This run uses the IHP SG13G2 PDK with a modified .lib file. The gates' delay, capacitance and power values were changed, so the results differ from those of the original IHP SG13G2. The other PDK files (.lef, .gds, wire RC) are unchanged.

`src/rtl/vend_pkg.sv`:
```
// ---------------------------------------------------------------------------
// vend_pkg
// Definitions shared by the vending controller blocks:
//   - vend_state_t : coin/credit FSM states (IDLE, CREDIT, CHANGE)
//   - COIN_*       : coin codes presented by the slot front end
//   - DEF_*        : default credit ceiling and coin values, in 25-cent units
//   - coin_is_valid: true for the three one-hot coin codes
// ---------------------------------------------------------------------------
package vend_pkg;

   // IDLE holds no credit, CREDIT holds some, CHANGE waits for the dispenser
   typedef enum logic [1:0] {
      ST_IDLE   = 2'd0,
      ST_CREDIT = 2'd1,
      ST_CHANGE = 2'd2
   } vend_state_t;

   localparam logic [2:0] COIN_NONE = 3'b000;
   localparam logic [2:0] COIN_25   = 3'b001;
   localparam logic [2:0] COIN_50   = 3'b010;
   localparam logic [2:0] COIN_100  = 3'b100;

   localparam int DEF_MAX_UNITS = 8;
   localparam int DEF_VAL_C0    = 1;
   localparam int DEF_VAL_C1    = 2;
   localparam int DEF_VAL_C2    = 4;

   // Only the three one-hot codes are real coins; anything else is refused
   function automatic logic coin_is_valid(input logic [2:0] code);
      return (code == COIN_25) || (code == COIN_50) || (code == COIN_100);
   endfunction

endpackage

```
`src/rtl/coin_edge_detect.sv`:
```
// ---------------------------------------------------------------------------
// coin_edge_detect
// Turns the coin-present level from the slot into a single-cycle insertion
// event. Holding got_coin high for any number of cycles yields one event.
//
// Build option: define COIN_SYNC_EN to pass got_coin and coin through a
// two-flop synchroniser before edge detection (mechanical slot or
// asynchronous front end). Without it the inputs are taken as synchronous
// to clk.
//
// Ports:
//   clk       in   system clock, rising edge
//   rst_n     in   asynchronous active-low reset
//   got_coin  in   coin-present level
//   coin      in   coin code, valid while got_coin is high
//   coin_evt  out  one-cycle pulse on each rising edge of got_coin
//   coin_code out  coin code aligned with coin_evt
// ---------------------------------------------------------------------------
module coin_edge_detect
   import vend_pkg::*;
(
   input  logic       clk,
   input  logic       rst_n,
   input  logic       got_coin,
   input  logic [2:0] coin,
   output logic       coin_evt,
   output logic [2:0] coin_code
);

   logic       got_level;
   logic [2:0] code_level;
   logic       got_prev;

`ifdef COIN_SYNC_EN
   logic       got_meta;
   logic       got_sync;
   logic [2:0] coin_meta;
   logic [2:0] coin_sync;

   // Two-stage synchroniser; the code travels alongside the level so both
   // arrive at the edge detector in the same cycle
   always_ff @(posedge clk or negedge rst_n) begin
      if (!rst_n) begin
         got_meta  <= 1'b0;
         got_sync  <= 1'b0;
         coin_meta <= COIN_NONE;
         coin_sync <= COIN_NONE;
      end else begin
         got_meta  <= got_coin;
         got_sync  <= got_meta;
         coin_meta <= coin;
         coin_sync <= coin_meta;
      end
   end

   assign got_level  = got_sync;
   assign code_level = coin_sync;
`else
   assign got_level  = got_coin;
   assign code_level = coin;
`endif

   // History flop clears to 0, so a level already high when reset is
   // released is seen as a fresh insertion
   always_ff @(posedge clk or negedge rst_n) begin
      if (!rst_n) begin
         got_prev <= 1'b0;
      end else begin
         got_prev <= got_level;
      end
   end

   assign coin_evt  = got_level & ~got_prev;
   assign coin_code = code_level;

endmodule

```
`src/rtl/coin_credit_fsm.sv`:
```
// ---------------------------------------------------------------------------
// coin_credit_fsm
// Coin-credit accumulator for the vending controller. Adds coin values to a
// bounded credit register, refuses invalid or overflowing coins, deducts the
// product price on a vend request and hands back change or a full refund
// through a valid/ack handshake.
//
// Build option: COIN_SYNC_EN (see coin_edge_detect) adds a two-flop
// synchroniser on got_coin/coin, giving 3-cycle instead of 1-cycle coin
// latency. vend_req, cancel and change_ack are never synchronised.
//
// Parameters:
//   MAX_UNITS    credit ceiling in 25-cent units
//   VAL_C0/1/2   units credited for coin codes 001 / 010 / 100
//   CW           credit width, derived from MAX_UNITS
//
// Ports:
//   clk, rst_n    clock (rising edge), asynchronous active-low reset
//   got_coin,coin coin-present level and coin code from the slot
//   price_units   price of the selected product
//   vend_req      single-cycle buy request
//   cancel        single-cycle refund request
//   change_ack    dispenser has taken change_units
//   credit        current credit (registered)
//   coin_accept   one-cycle pulse: coin added to credit
//   coin_reject   one-cycle pulse: coin refused
//   vend_ok       one-cycle pulse: price deducted
//   vend_fail     one-cycle pulse: insufficient credit or zero price
//   change_valid  change/refund pending, held until acked
//   change_units  amount to return, stable while change_valid
// ---------------------------------------------------------------------------
module coin_credit_fsm
   import vend_pkg::*;
#(
   parameter int  MAX_UNITS = DEF_MAX_UNITS,
   parameter int  VAL_C0    = DEF_VAL_C0,
   parameter int  VAL_C1    = DEF_VAL_C1,
   parameter int  VAL_C2    = DEF_VAL_C2,
   localparam int CW        = $clog2(MAX_UNITS + 1)
)(
   input  logic          clk,
   input  logic          rst_n,
   input  logic          got_coin,
   input  logic [2:0]    coin,
   input  logic [CW-1:0] price_units,
   input  logic          vend_req,
   input  logic          cancel,
   input  logic          change_ack,
   output logic [CW-1:0] credit,
   output logic          coin_accept,
   output logic          coin_reject,
   output logic          vend_ok,
   output logic          vend_fail,
   output logic          change_valid,
   output logic [CW-1:0] change_units
);

   localparam logic [CW:0] MAX_WIDE = (CW + 1)'(MAX_UNITS);

   vend_state_t   state;
   vend_state_t   state_nxt;
   logic [CW-1:0] credit_nxt;
   logic [CW-1:0] change_nxt;
   logic          accept_nxt;
   logic          reject_nxt;
   logic          ok_nxt;
   logic          fail_nxt;

   logic          coin_evt;
   logic [2:0]    coin_code;
   logic          coin_seen;
   logic [CW:0]   coin_val;
   logic [CW:0]   credit_sum;
   logic          price_ok;
   logic [CW-1:0] remainder;

   coin_edge_detect u_edge (
      .clk       (clk),
      .rst_n     (rst_n),
      .got_coin  (got_coin),
      .coin      (coin),
      .coin_evt  (coin_evt),
      .coin_code (coin_code)
   );

   // Map the captured code onto its value. Code 000 on an edge is not a
   // coin at all and produces no pulse, so it is filtered out here too.
   always_comb begin
      coin_val = '0;
      case (coin_code)
         COIN_25:  coin_val = (CW + 1)'(VAL_C0);
         COIN_50:  coin_val = (CW + 1)'(VAL_C1);
         COIN_100: coin_val = (CW + 1)'(VAL_C2);
         default:  coin_val = '0;
      endcase
   end

   assign coin_seen  = coin_evt && (coin_code != COIN_NONE);
   // One extra bit so an overflowing coin is detected rather than wrapping
   assign credit_sum = {1'b0, credit} + coin_val;
   assign price_ok   = (price_units != '0) && (credit >= price_units);
   assign remainder  = credit - price_units;

   // Next-state and next-output decode. Within a cycle cancel outranks
   // vend_req, which outranks a coin edge; a coin edge that loses is
   // refused so the customer always sees exactly one coin pulse. A cancel
   // with no credit is a no-op and does not block a vend or a coin.
   always_comb begin
      state_nxt  = state;
      credit_nxt = credit;
      change_nxt = change_units;
      accept_nxt = 1'b0;
      reject_nxt = 1'b0;
      ok_nxt     = 1'b0;
      fail_nxt   = 1'b0;

      case (state)
         ST_IDLE, ST_CREDIT: begin
            if (cancel && (state == ST_CREDIT)) begin
               change_nxt = credit;
               credit_nxt = '0;
               state_nxt  = ST_CHANGE;
               reject_nxt = coin_seen;
            end else if (vend_req) begin
               reject_nxt = coin_seen;
               if (price_ok) begin
                  ok_nxt     = 1'b1;
                  change_nxt = remainder;
                  credit_nxt = '0;
                  state_nxt  = (remainder != '0) ? ST_CHANGE : ST_IDLE;
               end else begin
                  fail_nxt = 1'b1;
               end
            end else if (coin_seen) begin
               if (coin_is_valid(coin_code) && (credit_sum <= MAX_WIDE)) begin
                  accept_nxt = 1'b1;
                  credit_nxt = credit_sum[CW-1:0];
                  state_nxt  = ST_CREDIT;
               end else begin
                  reject_nxt = 1'b1;
               end
            end
         end

         ST_CHANGE: begin
            // Credit is held at zero while change is pending, so coins
            // and purchases are refused until the dispenser acknowledges
            reject_nxt = coin_seen;
            fail_nxt   = vend_req;
            if (change_ack) begin
               change_nxt = '0;
               state_nxt  = ST_IDLE;
            end
         end

         default: begin
            state_nxt  = ST_IDLE;
            credit_nxt = '0;
            change_nxt = '0;
         end
      endcase
   end

   // State and all outputs are registered; change_valid follows the
   // registered state so it is glitch-free toward the dispenser
   always_ff @(posedge clk or negedge rst_n) begin
      if (!rst_n) begin
         state        <= ST_IDLE;
         credit       <= '0;
         change_units <= '0;
         coin_accept  <= 1'b0;
         coin_reject  <= 1'b0;
         vend_ok      <= 1'b0;
         vend_fail    <= 1'b0;
         change_valid <= 1'b0;
      end else begin
         state        <= state_nxt;
         credit       <= credit_nxt;
         change_units <= change_nxt;
         coin_accept  <= accept_nxt;
         coin_reject  <= reject_nxt;
         vend_ok      <= ok_nxt;
         vend_fail    <= fail_nxt;
         change_valid <= (state_nxt == ST_CHANGE);
      end
   end

endmodule

```
`config.mk`:
```
export PLATFORM = ihp-sg13g2
export DESIGN_NAME = coin_credit_fsm
export DESIGN_NICKNAME = d
export VERILOG_FILES = /design/src/rtl/vend_pkg.sv /design/src/rtl/coin_edge_detect.sv /design/src/rtl/coin_credit_fsm.sv
export SDC_FILE = /design/constraint.sdc
export NUM_CORES = 1
export LEC_CHECK = 0
export BUFFER_PORTS_ARGS = -buffer_cell sg13g2_buf_2
export CAP_MARGIN = 20
export CORE_MARGIN = 20
export CORE_UTILIZATION = 35
export CTS_BUF_LIST = sg13g2_buf_4 sg13g2_buf_8
export DETAILED_ROUTE_END_ITERATION = 8
export GPL_TIMING_DRIVEN = 0
export LIB_FILES = /design/modified/sg13g2_stdcell_typ_1p20V_25C.lib
export SYNTH_ARGS = -nofsm -noshare
export SYNTH_HDL_FRONTEND = slang
export SYNTH_SLANG_ARGS = --single-unit
```
`constraint.sdc`:
```
create_clock -name clk -period 4.65 [get_ports clk]
set_clock_uncertainty 0.2 [all_clocks]
set_input_delay 0 -clock clk [delete_from_list [all_inputs] [get_ports clk]]
set_output_delay 0 -clock clk [all_outputs]
set_load 0.02 [all_outputs]
```
`ihp-sg13g2_excerpts/config.mk`:
```
# Excerpt of ihp-sg13g2/config.mk
# The design's config.mk overrides what is set with ?=.
export DONT_USE_CELLS += \
sg13g2_lgcp_1 \
sg13g2_sighold \
sg13g2_slgcp_1 \
sg13g2_dfrbp_2
export IO_PLACER_V ?= Metal2
export IO_PLACER_H ?= Metal3
export MIN_ROUTING_LAYER    ?= Metal2
export MAX_ROUTING_LAYER    ?= Metal5
```
`ihp-sg13g2_excerpts/tech.lef`:
```
# Excerpt of ihp-sg13g2/lef/sg13g2_tech.lef
LAYER Metal1
  TYPE ROUTING ;
  DIRECTION HORIZONTAL ;
  PITCH 0.42 ;
  WIDTH 0.16 ;
END Metal1
LAYER Metal2
  TYPE ROUTING ;
  DIRECTION VERTICAL ;
  PITCH 0.48 ;
  WIDTH 0.20 ;
END Metal2
LAYER Metal3
  TYPE ROUTING ;
  DIRECTION HORIZONTAL ;
  PITCH 0.42 ;
  WIDTH 0.20 ;
END Metal3
LAYER Metal4
  TYPE ROUTING ;
  DIRECTION VERTICAL ;
  PITCH 0.48 ;
  WIDTH 0.20 ;
END Metal4
LAYER Metal5
  TYPE ROUTING ;
  DIRECTION HORIZONTAL ;
  PITCH 0.42 ;
  WIDTH 0.20 ;
END Metal5
# Excerpt of ihp-sg13g2/lef/sg13g2_stdcell.lef
SITE CoreSite
  CLASS CORE ;
  SIZE 0.48 BY 3.78 ;
END CoreSite
```
`ihp-sg13g2_excerpts/setRC.tcl`:
```
# Excerpt of ihp-sg13g2/setRC.tcl
# kohm/um and pF/um, for estimates until the routed wires are extracted.
set_layer_rc -layer Metal2 -resistance 2.53519E-03 -capacitance 1.69121E-04
set_layer_rc -layer Metal3 -resistance 1.54329E-03 -capacitance 1.82832E-04
set_layer_rc -layer Metal4 -resistance 6.31424E-04 -capacitance 1.66454E-04
set_layer_rc -layer Metal5 -resistance 6.84051E-04 -capacitance 8.57431E-05
set_wire_rc -signal -resistance 2.07259E-03 -capacitance 1.73072E-04
set_wire_rc -clock -resistance 2.48603E-03 -capacitance 1.44812E-04
```
`ihp-sg13g2_excerpts/modified/cells.lib`:
```
/* modified .lib (not the original values) */
/* Excerpt of the modified library that the flow read. Cells: for some kinds of gate, the type with
   the most total area after synthesis. Some cells of the worst setup path after synthesis are
   included. Some of that path's arcs have their delay table, with only the index points near the
   path's slews and loads. Of an arc's conditions, only those that set its delay on the path are
   kept. Further tables are examples, with their first few index points only. Everything else is
   left out. */
/* /design/modified/sg13g2_stdcell_typ_1p20V_25C.lib (modified) */
library (sg13g2_stdcell_typ_1p20V_25C) {
  delay_model : table_lookup;
  capacitive_load_unit (1,pf);
  leakage_power_unit : "1pW";
  time_unit : "1ns";
  voltage_unit : "1V";
  nom_voltage : 1.2;
  power_lut_template (POWER_7x7ds1) {
    variable_1 : input_transition_time;
    variable_2 : total_output_net_capacitance;
  }
  lu_table_template (TIMING_DELAY_7x7ds1) {
    variable_1 : input_net_transition;
    variable_2 : total_output_net_capacitance;
  }
  power_lut_template (passive_POWER_7x1ds1) {
    variable_1 : input_transition_time;
  }
  cell (sg13g2_a21o_1) {
    area : 12.7008;
    cell_leakage_power : 357.749;
    pin (X) {
      direction : "output";
      function : "((A1*A2)+B1)";
      timing () {
        related_pin : "B1";
        timing_sense : positive_unate;
        timing_type : combinational;
        when : "(A1 * !A2)";
        cell_rise (TIMING_DELAY_7x7ds1) {
          index_1 ("0.0966, 0.174");
          index_2 ("0.001, 0.0234, 0.039");
          values ( \
            "0.093035, 0.165633, 0.212078", \
            "0.115774, 0.190869, 0.237333" \
          );
        }
      }
      internal_power () {
        related_pin : "B1";
        rise_power (POWER_7x7ds1) {
          index_1 ("0.0186, 0.0966, 0.174");
          index_2 ("0.001, 0.0234");
          values ( \
            "0.00546567, 0.00582959", \
            "0.00515431, 0.00546317", \
            "0.0051605, 0.00536619" \
          );
        }
      }
    }
    pin (A1) {
      direction : "input";
      capacitance : 0.00323392;
    }
    pin (A2) {
      direction : "input";
      capacitance : 0.00334073;
    }
    pin (B1) {
      direction : "input";
      capacitance : 0.00313164;
    }
  }
  cell (sg13g2_a221oi_1) {
    area : 14.5152;
    pin (Y) {
      direction : "output";
      function : "!((A1*A2)+(B1*B2)+C1)";
      timing () {
        related_pin : "A1";
        timing_sense : negative_unate;
        timing_type : combinational;
        when : "(A2 * B1 * !B2 * !C1)";
        cell_rise (TIMING_DELAY_7x7ds1) {
          index_1 ("0.0966, 0.174, 0.3294");
          index_2 ("0.001, 0.0234");
          values ( \
            "0.144597, 0.361446", \
            "0.165648, 0.386006", \
            "0.195873, 0.430089" \
          );
        }
      }
      timing () {
        related_pin : "C1";
        timing_sense : negative_unate;
        timing_type : combinational;
        when : "(!A1 * !A2 * B1 * !B2)";
        cell_fall (TIMING_DELAY_7x7ds1) {
          index_1 ("0.0966, 0.174, 0.3294");
          index_2 ("0.001, 0.0234");
          values ( \
            "0.0537634, 0.131869", \
            "0.0682586, 0.169431", \
            "0.0872429, 0.225988" \
          );
        }
      }
    }
    pin (A1) {
      direction : "input";
      capacitance : 0.00353019;
    }
    pin (A2) {
      direction : "input";
      capacitance : 0.00357294;
    }
    pin (B1) {
      direction : "input";
      capacitance : 0.00348019;
    }
    pin (B2) {
      direction : "input";
      capacitance : 0.0035945;
    }
    pin (C1) {
      direction : "input";
      capacitance : 0.00339852;
    }
  }
  cell (sg13g2_and2_1) {
    area : 9.072;
    cell_leakage_power : 206.415;
    pin (X) {
      direction : "output";
      function : "(A*B)";
      timing () {
        related_pin : "A";
        timing_sense : positive_unate;
        timing_type : combinational;
        cell_rise (TIMING_DELAY_7x7ds1) {
          index_1 ("0.0186, 0.0966, 0.174");
          index_2 ("0.001, 0.0234");
          values ( \
            "0.0629826, 0.128328", \
            "0.0935628, 0.159833", \
            "0.11363, 0.180685" \
          );
        }
      }
    }
    pin (A) {
      direction : "input";
      capacitance : 0.00335618;
    }
    pin (B) {
      direction : "input";
      capacitance : 0.00334768;
    }
  }
  cell (sg13g2_buf_16) {
    area : 45.36;
    cell_leakage_power : 3505.04;
    pin (X) {
      direction : "output";
      function : "A";
      timing () {
        related_pin : "A";
        timing_sense : positive_unate;
        timing_type : combinational;
        cell_rise (TIMING_DELAY_7x7ds1) {
          index_1 ("0.0186, 0.0966, 0.174");
          index_2 ("0.001, 0.3744, 0.624");
          values ( \
            "0.0542905, 0.126044, 0.168783", \
            "0.0908017, 0.163713, 0.206362", \
            "0.114485, 0.189352, 0.231812" \
          );
        }
      }
    }
    pin (A) {
      direction : "input";
      capacitance : 0.0180729;
    }
  }
  cell (sg13g2_dfrbpq_1) {
    area : 48.9888;
    cell_leakage_power : 1179.29;
    pin (Q) {
      direction : "output";
      function : "IQ";
      timing () {
        related_pin : "CLK";
        timing_sense : non_unate;
        timing_type : rising_edge;
        cell_rise (TIMING_DELAY_7x7ds1) {
          index_1 ("0.0186, 0.0966, 0.174");
          index_2 ("0.0234, 0.039, 0.0648");
          values ( \
            "0.234849, 0.280764, 0.356947", \
            "0.275284, 0.321322, 0.397125", \
            "0.302365, 0.348391, 0.424182" \
          );
        }
      }
    }
    pin (CLK) {
      direction : "input";
      capacitance : 0.0026035;
      internal_power () {
        rise_power (passive_POWER_7x1ds1) {
          index_1 ("0.0186, 0.0966, 0.174");
          values ( \
            "0.0104945, 0.0101275, 0.0101526" \
          );
        }
      }
    }
    pin (D) {
      direction : "input";
      capacitance : 0.00133444;
    }
    pin (RESET_B) {
      direction : "input";
      capacitance : 0.00478146;
    }
    ff (IQ,IQN) {
      clear : "RESET_B'";
      clocked_on : "CLK";
      next_state : "D";
    }
  }
  cell (sg13g2_inv_1) {
    area : 5.4432;
    cell_leakage_power : 101.435;
    pin (Y) {
      direction : "output";
      function : "!(A)";
      timing () {
        related_pin : "A";
        timing_sense : negative_unate;
        timing_type : combinational;
        cell_rise (TIMING_DELAY_7x7ds1) {
          index_1 ("0.0186, 0.0966, 0.174");
          index_2 ("0.001, 0.0234, 0.039");
          values ( \
            "0.0224155, 0.0925376, 0.139669", \
            "0.0434184, 0.138843, 0.187853", \
            "0.0539106, 0.175523, 0.230248" \
          );
        }
      }
    }
    pin (A) {
      direction : "input";
      capacitance : 0.00375636;
    }
  }
  cell (sg13g2_mux2_1) {
    area : 18.144;
    cell_leakage_power : 413.85;
    pin (X) {
      direction : "output";
      function : "(!S*A0)+(S*A1)";
      timing () {
        related_pin : "A0";
        timing_sense : positive_unate;
        timing_type : combinational;
        cell_rise (TIMING_DELAY_7x7ds1) {
          index_1 ("0.0186, 0.0966, 0.174");
          index_2 ("0.001, 0.0234");
          values ( \
            "0.0575442, 0.108982", \
            "0.0834113, 0.135091", \
            "0.101014, 0.153344" \
          );
        }
      }
    }
    pin (A0) {
      direction : "input";
      capacitance : 0.00255811;
    }
    pin (A1) {
      direction : "input";
      capacitance : 0.00265384;
    }
    pin (S) {
      direction : "input";
      capacitance : 0.00464629;
    }
  }
  cell (sg13g2_nand2_1) {
    area : 7.2576;
    cell_leakage_power : 188.49;
    pin (Y) {
      direction : "output";
      function : "!(A*B)";
      timing () {
        related_pin : "A";
        timing_sense : negative_unate;
        timing_type : combinational;
        cell_rise (TIMING_DELAY_7x7ds1) {
          index_1 ("0.0186, 0.0966");
          index_2 ("0.001, 0.0234, 0.039");
          values ( \
            "0.0229452, 0.0877289, 0.131397", \
            "0.0441427, 0.130808, 0.176034" \
          );
        }
      }
      internal_power () {
        related_pin : "B";
        rise_power (POWER_7x7ds1) {
          index_1 ("0.0186, 0.0966, 0.174");
          index_2 ("0.001, 0.0234");
          values ( \
            "0.0015537, 0.00167122", \
            "0.00143219, 0.00156279", \
            "0.00152486, 0.00151367" \
          );
        }
      }
    }
    pin (A) {
      direction : "input";
      capacitance : 0.00314566;
    }
    pin (B) {
      direction : "input";
      capacitance : 0.00324615;
    }
  }
  cell (sg13g2_nor2b_1) {
    area : 9.072;
    cell_leakage_power : 203.202;
    pin (Y) {
      direction : "output";
      function : "!(A+!B_N)";
      timing () {
        related_pin : "B_N";
        timing_sense : positive_unate;
        timing_type : combinational;
        cell_rise (TIMING_DELAY_7x7ds1) {
          index_1 ("0.174, 0.3294, 0.6408");
          index_2 ("0.001, 0.0234");
          values ( \
            "0.133338, 0.271662", \
            "0.165543, 0.304703", \
            "0.209662, 0.352098" \
          );
        }
      }
    }
    pin (A) {
      direction : "input";
      capacitance : 0.00298195;
    }
    pin (B_N) {
      direction : "input";
      capacitance : 0.00231125;
    }
  }
  cell (sg13g2_nor3_1) {
    area : 9.072;
    pin (Y) {
      direction : "output";
      function : "!(A+B+C)";
      timing () {
        related_pin : "B";
        timing_sense : negative_unate;
        timing_type : combinational;
        cell_rise (TIMING_DELAY_7x7ds1) {
          index_1 ("0.0966, 0.174");
          index_2 ("0.001, 0.0234, 0.039");
          values ( \
            "0.101307, 0.313839, 0.457827", \
            "0.118044, 0.34139, 0.485463" \
          );
        }
      }
    }
    pin (A) {
      direction : "input";
      capacitance : 0.0030712;
    }
    pin (B) {
      direction : "input";
      capacitance : 0.00308271;
    }
    pin (C) {
      direction : "input";
      capacitance : 0.00295674;
    }
  }
  cell (sg13g2_o21ai_1) {
    area : 9.072;
    cell_leakage_power : 315.334;
    pin (Y) {
      direction : "output";
      function : "!((A1+A2)*B1)";
      timing () {
        related_pin : "A2";
        timing_sense : negative_unate;
        timing_type : combinational;
        cell_fall (TIMING_DELAY_7x7ds1) {
          index_1 ("0.0966, 0.174, 0.3294");
          index_2 ("0.001, 0.0234");
          values ( \
            "0.056309, 0.151867", \
            "0.0677442, 0.177887", \
            "0.0812716, 0.219788" \
          );
        }
      }
    }
    pin (A1) {
      direction : "input";
      capacitance : 0.00411329;
    }
    pin (A2) {
      direction : "input";
      capacitance : 0.00407553;
    }
    pin (B1) {
      direction : "input";
      capacitance : 0.00391575;
    }
  }
  cell (sg13g2_or2_2) {
    area : 10.8864;
    cell_leakage_power : 200.062;
    pin (X) {
      direction : "output";
      function : "(A+B)";
      timing () {
        related_pin : "A";
        timing_sense : positive_unate;
        timing_type : combinational;
        cell_rise (TIMING_DELAY_7x7ds1) {
          index_1 ("0.0186, 0.0966, 0.174");
          index_2 ("0.001, 0.0468");
          values ( \
            "0.0525961, 0.109168", \
            "0.0854164, 0.142595", \
            "0.107837, 0.166708" \
          );
        }
      }
    }
    pin (A) {
      direction : "input";
      capacitance : 0.00221048;
    }
    pin (B) {
      direction : "input";
      capacitance : 0.00205527;
    }
  }
  cell (sg13g2_xnor2_1) {
    area : 14.5152;
    cell_leakage_power : 336.947;
    pin (Y) {
      direction : "output";
      function : "!(A^B)";
      timing () {
        related_pin : "A";
        timing_sense : non_unate;
        timing_type : combinational;
        cell_rise (TIMING_DELAY_7x7ds1) {
          index_1 ("0.0186, 0.0966, 0.174");
          index_2 ("0.001, 0.0234, 0.039");
          values ( \
            "0.0571159, 0.195736, 0.290164", \
            "0.0860347, 0.229512, 0.324323", \
            "0.104, 0.258685, 0.354315" \
          );
        }
      }
    }
    pin (A) {
      direction : "input";
      capacitance : 0.00702724;
    }
    pin (B) {
      direction : "input";
      capacitance : 0.00636039;
    }
  }
}
```
(results with the modified .lib)
Word-level counts from Yosys, hierarchy flattened --
Index checks and enable logic that the tools add are counted.
Word-level totals: word-level logic and storage cells 79, input port bits 13, output and inout bits 13, bits in registers 16
Cells by class: add/sub/neg operators 2, equality and inequality tests 12, mux-type cells 38, bitwise operators 3, reduce and logical (&&, ||, !) cells 13, magnitude comparators 2
Operator list (number):
- 4-bit two-way mux | 9
- 1-bit two-way mux | 16
- 4-bit case mux with 2 select lines | 2
- 2-bit two-way mux | 7
- 4-bit != test (second input constant) | 3
- 3-bit case mux with 3 select lines | 1
- 4-bit nonzero test | 2
- 3-bit != test (second input constant) | 2
- 4-bit by 5-bit adder with 5-bit output | 1
- 5-bit by 4-bit <= comparator with 1-bit output (second input constant) | 1
- 2-bit == test (second input constant) | 2
- 4-bit >= comparator | 1
- 1-bit logical AND | 4
- 1-bit case mux with 2 select lines | 2
- 2-bit case mux with 2 select lines | 1
- 4-bit AND reduction | 1
- 4-bit subtractor | 1
- 3-bit by 1-bit == test with 1-bit output (second input constant) | 1
- 3-bit by 2-bit == test with 1-bit output (second input constant) | 1
- 3-bit == test (second input constant) | 1
- 3-bit AND reduction | 1
- 3-bit nonzero test | 1
- 2-bit by 1-bit == test with 1-bit output (second input constant) | 1
- 2-bit zero test | 1
- 5 further kinds | 7

Logic depth before layout (Yosys ltp) --
depth after elaboration 11, mapped depth 7, gate-level depth less buffers 6

Modules after synthesis --
Synthesis repeated with hierarchy kept, for this count alone.
Unflattened totals: cell total of the unflattened synthesis 130, area total of the unflattened synthesis 1903.2 um^2
By module, submodules not included:
- coin_credit_fsm | area each 1819.7 um^2, instances 1, sequential area each 685.8 um^2, cells each 125
- coin_edge_detect | area each 83.5 um^2, instances 1, sequential area each 49.0 um^2, cells each 5

Worst setup path after synthesis --
OpenSTA, ideal clock, no wires.
path kind register to register, start point register credit[2], end point register change_units[0], slack 3.010 ns, required time 4.325 ns, buffers on the path 0, period minus slack after synthesis 1.640 ns, stages on the path, launching flop included 7, library setup time 0.125 ns, data arrival time 1.315 ns, cells stage by stage dfrbpq_1 > nor2b_1 > a221oi_1 > a221oi_1 > o21ai_1 > nor3_1 > a21o_1
On the way: longest elaborated chain between the ends 4
RTL lines:
- from (decl) | RTL line coin_credit_fsm.sv:49 | output logic [CW-1:0] credit,
- from (signal assigned) | RTL line coin_credit_fsm.sv:178 | credit <= credit_nxt;
- 4-bit >= comparator | RTL line coin_credit_fsm.sv:101 | assign price_ok = (price_units != '0) && (credit >= price_units);
- 1-bit logical AND | RTL line coin_credit_fsm.sv:101
- 3-bit != test (no line)
- 3-bit AND reduction (no line)
- to (signal assigned) | RTL line coin_credit_fsm.sv:179 | change_units <= change_nxt;
- to (decl) | RTL line coin_credit_fsm.sv:55 | output logic [CW-1:0] change_units
No other way between the ends. A chain may end at the register's enable or synchronous reset.

Worst setup path in the final report --
start point register credit[0], end point register change_valid
On the way: longest elaborated chain between the ends 9, elaborated cells between the ends (all ways) 15, classes of those cells add/sub (2); order compare (2); eq/ne (1); mux (7); reduce/logical (3)
RTL lines:
- 4-bit by 5-bit adder with 5-bit output | RTL line coin_credit_fsm.sv:100 | assign credit_sum = {1'b0, credit} + coin_val;
- 5-bit by 4-bit <= comparator with 1-bit output | RTL line coin_credit_fsm.sv:135 | if (coin_is_valid(coin_code) && (credit_sum <= MAX_WIDE)) begin
- 1-bit logical AND | RTL line coin_credit_fsm.sv:135
- 2-bit two-way mux | RTL line coin_credit_fsm.sv:135
- 2-bit two-way mux | RTL line coin_credit_fsm.sv:134 | end else if (coin_seen) begin
- 2-bit two-way mux * | RTL line coin_credit_fsm.sv:124 | end else if (vend_req) begin
- 2-bit two-way mux * | RTL line coin_credit_fsm.sv:119 | if (cancel && (state == ST_CREDIT)) begin
- 2-bit case mux with 2 select lines * | RTL line coin_credit_fsm.sv:117 | case (state)
- named net state_nxt[1] | RTL line coin_credit_fsm.sv:61 | vend_state_t state_nxt;
- 2-bit == test * | RTL line coin_credit_fsm.sv:184 | change_valid <= (state_nxt == ST_CHANGE);
- to (signal assigned) | RTL line coin_credit_fsm.sv:184
- to (decl) | RTL line coin_credit_fsm.sv:54 | output logic change_valid,
Mark *: on every way through the listed nets, which the timed path passes. The rest lies on a longest branch.

The excerpt's cells in the synthesized netlist --
Instances and area:
- dfrbpq_1 | number 15, total area 734.8 um^2
- nand2_1 | number 16, total area 116.1 um^2
- a21o_1 | number 7, total area 88.9 um^2
- xnor2_1 | number 6, total area 87.1 um^2
- nor2b_1 | number 8, total area 72.6 um^2
- o21ai_1 | number 8, total area 72.6 um^2
- a221oi_1 | number 4, total area 58.1 um^2
- nor3_1 | number 6, total area 54.4 um^2
- buf_16 | number 1, total area 45.4 um^2
- inv_1 | number 7, total area 38.1 um^2
- and2_1 | number 4, total area 36.3 um^2
- mux2_1 | number 2, total area 36.3 um^2
- or2_2 | number 1, total area 10.9 um^2
- other types (14) | number 43, total area 424.5 um^2
- all cells | number 128, total area 1876.0 um^2

Worst setup path after synthesis, arc by arc --
OpenSTA, ideal clock, no wires.
Launch: path kind register to register, clock arrival at the launching flip-flop 0.0000 ns
Arc by arc:
- dfrbpq_1 | pins CLK to Q, edge in and out rise to rise, input slew 0.0000 ns, load capacitance 0.0484 pF, cell delay 0.2990 ns
- nor2b_1 | pins B_N to Y, edge in and out rise to rise, input slew 0.2157 ns, load capacitance 0.0100 pF, cell delay 0.1978 ns
- a221oi_1 | pins C1 to Y, edge in and out rise to fall, input slew 0.1072 ns, load capacitance 0.0071 pF, cell delay 0.0779 ns
- a221oi_1 | pins A1 to Y, edge in and out fall to rise, input slew 0.1086 ns, load capacitance 0.0172 pF, cell delay 0.3051 ns
- o21ai_1 | pins A2 to Y, edge in and out rise to fall, input slew 0.3004 ns, load capacitance 0.0222 pF, cell delay 0.2050 ns
- nor3_1 | pins B to Y, edge in and out fall to rise, input slew 0.1524 ns, load capacitance 0.0032 pF, cell delay 0.1351 ns
- a21o_1 | pins B1 to X, edge in and out rise to rise, input slew 0.0989 ns, load capacitance 0.0013 pF, cell delay 0.0948 ns
End of the path: data arrival time 1.3148 ns, required time 4.3246 ns, slack 3.0097 ns

(results with the modified .lib)
==> results.ini <==
[power]
combinationalPowerShare = 0.363
fin_total_pwr_mw = 0.424
power_switching_share = 0.325
power.switching_mw = 0.138
internal_power_mw = 0.286
static_leakage_nw = 282
power.ir.vdd_worst_v = 0.000643
pwr-share-clk = 0.124
power.share.sequential = 0.513
cellPowerDensity_nw_per_um2 = 180

[synthesis]
syn-instance-count = 128
synth_cell_types = 27
syn_area_um2 = 1880
synth_area_per_cell_um2 = 14.7
synthesis_stage_register_bit_count = 15
yosysWarnings = 1
synthDominantCellAreaShare = 0.392
top_post_synthesis_cells_by_area = sg13g2_dfrbpq_1 (39%), sg13g2_nand2_1 (6.2%), sg13g2_a21o_1 (4.7%)
syn_nets = 141
synthFlopType = sg13g2_dfrbpq_1
netlist.top_cell.by_area = sg13g2_dfrbpq_1
yosysSeqAreaShare = 0.392

[timing]
tns_ps = 0
final.setup.worst_slack_ps = 2620
timing.final.max_slew_violations = 0
finalHoldViolations = 0
setup_viol_count_final = 0
post-route-period-util = 0.438
slew-limit-headroom = 0.856
fanout_violations = 0
worst_pin_slew_ps = 361
fmaxAchievable_mhz = 491
minimum_period_implied_by_the_final_worst_setup_slack_ps = 2030
grt_setup_unrepaired = false

[worst_setup_path]
worstPathArrival_ps = 1890
launching_point_of_the_worst_reg2reg_path = credit[0]
critical_path.cell_chain = buf_16, buf_1, nand2b_2, a221oi_1, a221oi_1, a22oi_1, o21ai_1, dlygate4sd3_1
crit_top_cell = sg13g2_a221oi_1
cp-end-kind = flip-flop
path_class = flip-flop to flip-flop
cp_data_required_time_ps = 4500
critPathMaxStageDelay_ps = 360
crit_fanout = 8
worst_setup_path_start_kind = flip-flop
startpoint = credit[0]
critical_path.slowest_cell = sg13g2_a221oi_1

[detailed_routing]
final_antenna_net_count = 0
routed.top_layer = Metal4
metal3_length_mm = 1.51
post-route-drc-count = 0
drt-wirelength-per-cell_um = 21.7
route.vias.total = 1014
drt-vias-per-instance = 5.83
drtPass1Iterations = 4
wl_metal2_mm = 2.14
dr_wl_metal4_um = 132
drt_wl_total_mm = 3.78
detailedRoute.firstIterationViolations = 54

[min_path]
hold_removal_path_class = primary input to async pin

[placed_design]
dpl.hpwl_mm = 3.05
dp_worst_setup_slack_ps = 2690
finalWeightedCongestion = 0.470
place.detailed.instances = 160
buffer_ports.inserted = 24

[floorplanning]
tap_cells = 0
placement_rows = 18
core_area_um2 = 4960
die_area_um2 = 12800
die-height_um = 113
floorplan.initialDensity = 0.378
top_level_ports = 26
die-width_um = 113

[clocking]
clk_latency_worst_skew_pair_ps = 180
post_cts.repair.setup_buffers = 0
ctsHtreeMaxLevel = 2
clkSlewWorstSetupHoldPaths_ps = 30
cts-hold-fix-buffers = 8
cts_inserted_buffers = 5
numClockSinks = 15
postCtsResizedCells = 0
clock_tree.root_cell = sg13g2_buf_4
max-clock-path-buffers = 2
cts_tree = done

[global_route]
first_global_vias = 1065
grt_antenna_before_repair = 0
grt_overflow = 0
grt_max_degree = 9
grt_util_all_layers = 0.0450
wire_length_of_the_first_global_routing_pass_mm = 6.38

[finish]
insertedDiodeCount = 0
num-nets-final = 188
share_of_post_route_cells_with_drive_strength_above_1 = 0.195
area_growth_pct = 25.8
final_cell_count_no_fill = 174
finalCoreUtilization = 0.476

[run_status]
outcome = completed

[flow_run]
maxCapViolations = 0

routing by layer:
metal / GRT usage / vias to the layer above
Metal1: - / 543
Metal2: 0.124 / 446
Metal3: 0.0621 / 25
Metal4: 0.00267 / 0
Metal5: 0 / -
power by group through the flow:
stage | registers [mW] | clock network, mW | logic, mW
2_1_floorplan | 0.236 | 0 | 0.0872
4_1_cts | 0.218 | 0.0542 | 0.156
3_3_place_gp | 0.226 | 0 | 0.137
3_5_place_dp | 0.219 | 0 | 0.151
5_1_grt | 0.220 | 0.0599 | 0.173
6_report | 0.218 | 0.0525 | 0.154
worst max-delay path: cells and delay by family (launching register included):
| kind | cells | cell delay (ps) |
|---|---|---|
| simple gates | 1 | 150 |
| flops | 1 | 240 |
| compound gates | 4 | 700 |
| buf+inv | 3 | 600 |
final timing paths:
check | cells after the start | slack [ps] | to
max in group asynchronous | 3 | 3950 | change_valid
setup / recovery | 8 | 2620 | change_valid
min in group clk | 4 | 20 | change_units[3]
hold / removal | 2 | 20 | credit[0]
setup reg to reg | 8 | 2620 | change_valid
hold reg to reg | 1 | 130 | change_units[3]
sequential cells by signal, indices dropped and copies added, names as in the netlist:
name             cells
change_valid         1
change_units         4
vend_ok              1
u_edge.got_prev      1
state                1
credit               4
vend_fail            1
coin_reject          1
coin_accept          1
placed cells by master (no fill, tap or decap):
cell type	n
sg13g2_buf_2	25
sg13g2_nand2_1	16
sg13g2_dfrbpq_1	15
sg13g2_buf_1	9
sg13g2_nand2b_1	8
sg13g2_nor2_1	8
sg13g2_inv_1	8
sg13g2_a21oi_1	8
sg13g2_nor2b_1	8
sg13g2_o21ai_1	8
sg13g2_dlygate4sd3_1	8
sg13g2_a21o_1	7
sg13g2_nor3_1	6
sg13g2_xnor2_1	6
sg13g2_buf_4	5
sg13g2_and2_1	4
sg13g2_a221oi_1	4
sg13g2_nand3_1	3
sg13g2_a22oi_1	3
sg13g2_nand3b_1	2
sg13g2_xor2_1	2
sg13g2_mux2_1	2
sg13g2_nor4_1	2
sg13g2_nand4_1	2
sg13g2_buf_8	1
sg13g2_buf_16	1
sg13g2_nand2b_2	1
sg13g2_or2_2	1
sg13g2_or2_1	1
synthesized netlist by cell type, drive strengths merged (3+ instances only):
cell type,n
nand2,16
dfrbpq,15
nand2b,9
a21oi,8
nor2,8
nor2b,8
o21ai,8
a21o,7
inv,7
nor3,6
xnor2,6
a221oi,4
and2,4
buf,4
a22oi,3
nand3,3
through the flow:
stage	hold slack [ps]	instance area [um2]
after floorplan	-166	1880
after global placement	-100	2090
after detailed placement	-94.1	2150
after CTS	10.6	2360
after global routing	48.4	2360
final	20.2	2360
area by class of cell:
type,instances,area (um2)
Fill cell,317,2600
Multi-Input combinational cell,102,1020
Sequential cell,15,735
Timing Repair Buffer,40,406
Buffer,4,85.3
Clock buffer,5,72.6
Inverter,7,38.1
Clock inverter,1,5.44
logic make-up (layout without fill, tap and decap cells):
| logic type | count (synthesis) | after routing | synth area share |
|---|---|---|---|
| flip-flops | 15 | 15 | 0.392 |
| multiplexers | 2 | 2 | 0.0193 |
| AND/OR/NAND/NOR | 62 | 62 | 0.288 |
| XOR/XNOR | 8 | 8 | 0.0619 |
| AO/OA/AOI/OAI | 30 | 30 | 0.173 |
| buffers and inverters | 11 | 57 | 0.0658 |
Note: power is estimated with default switching activity, not from simulation.
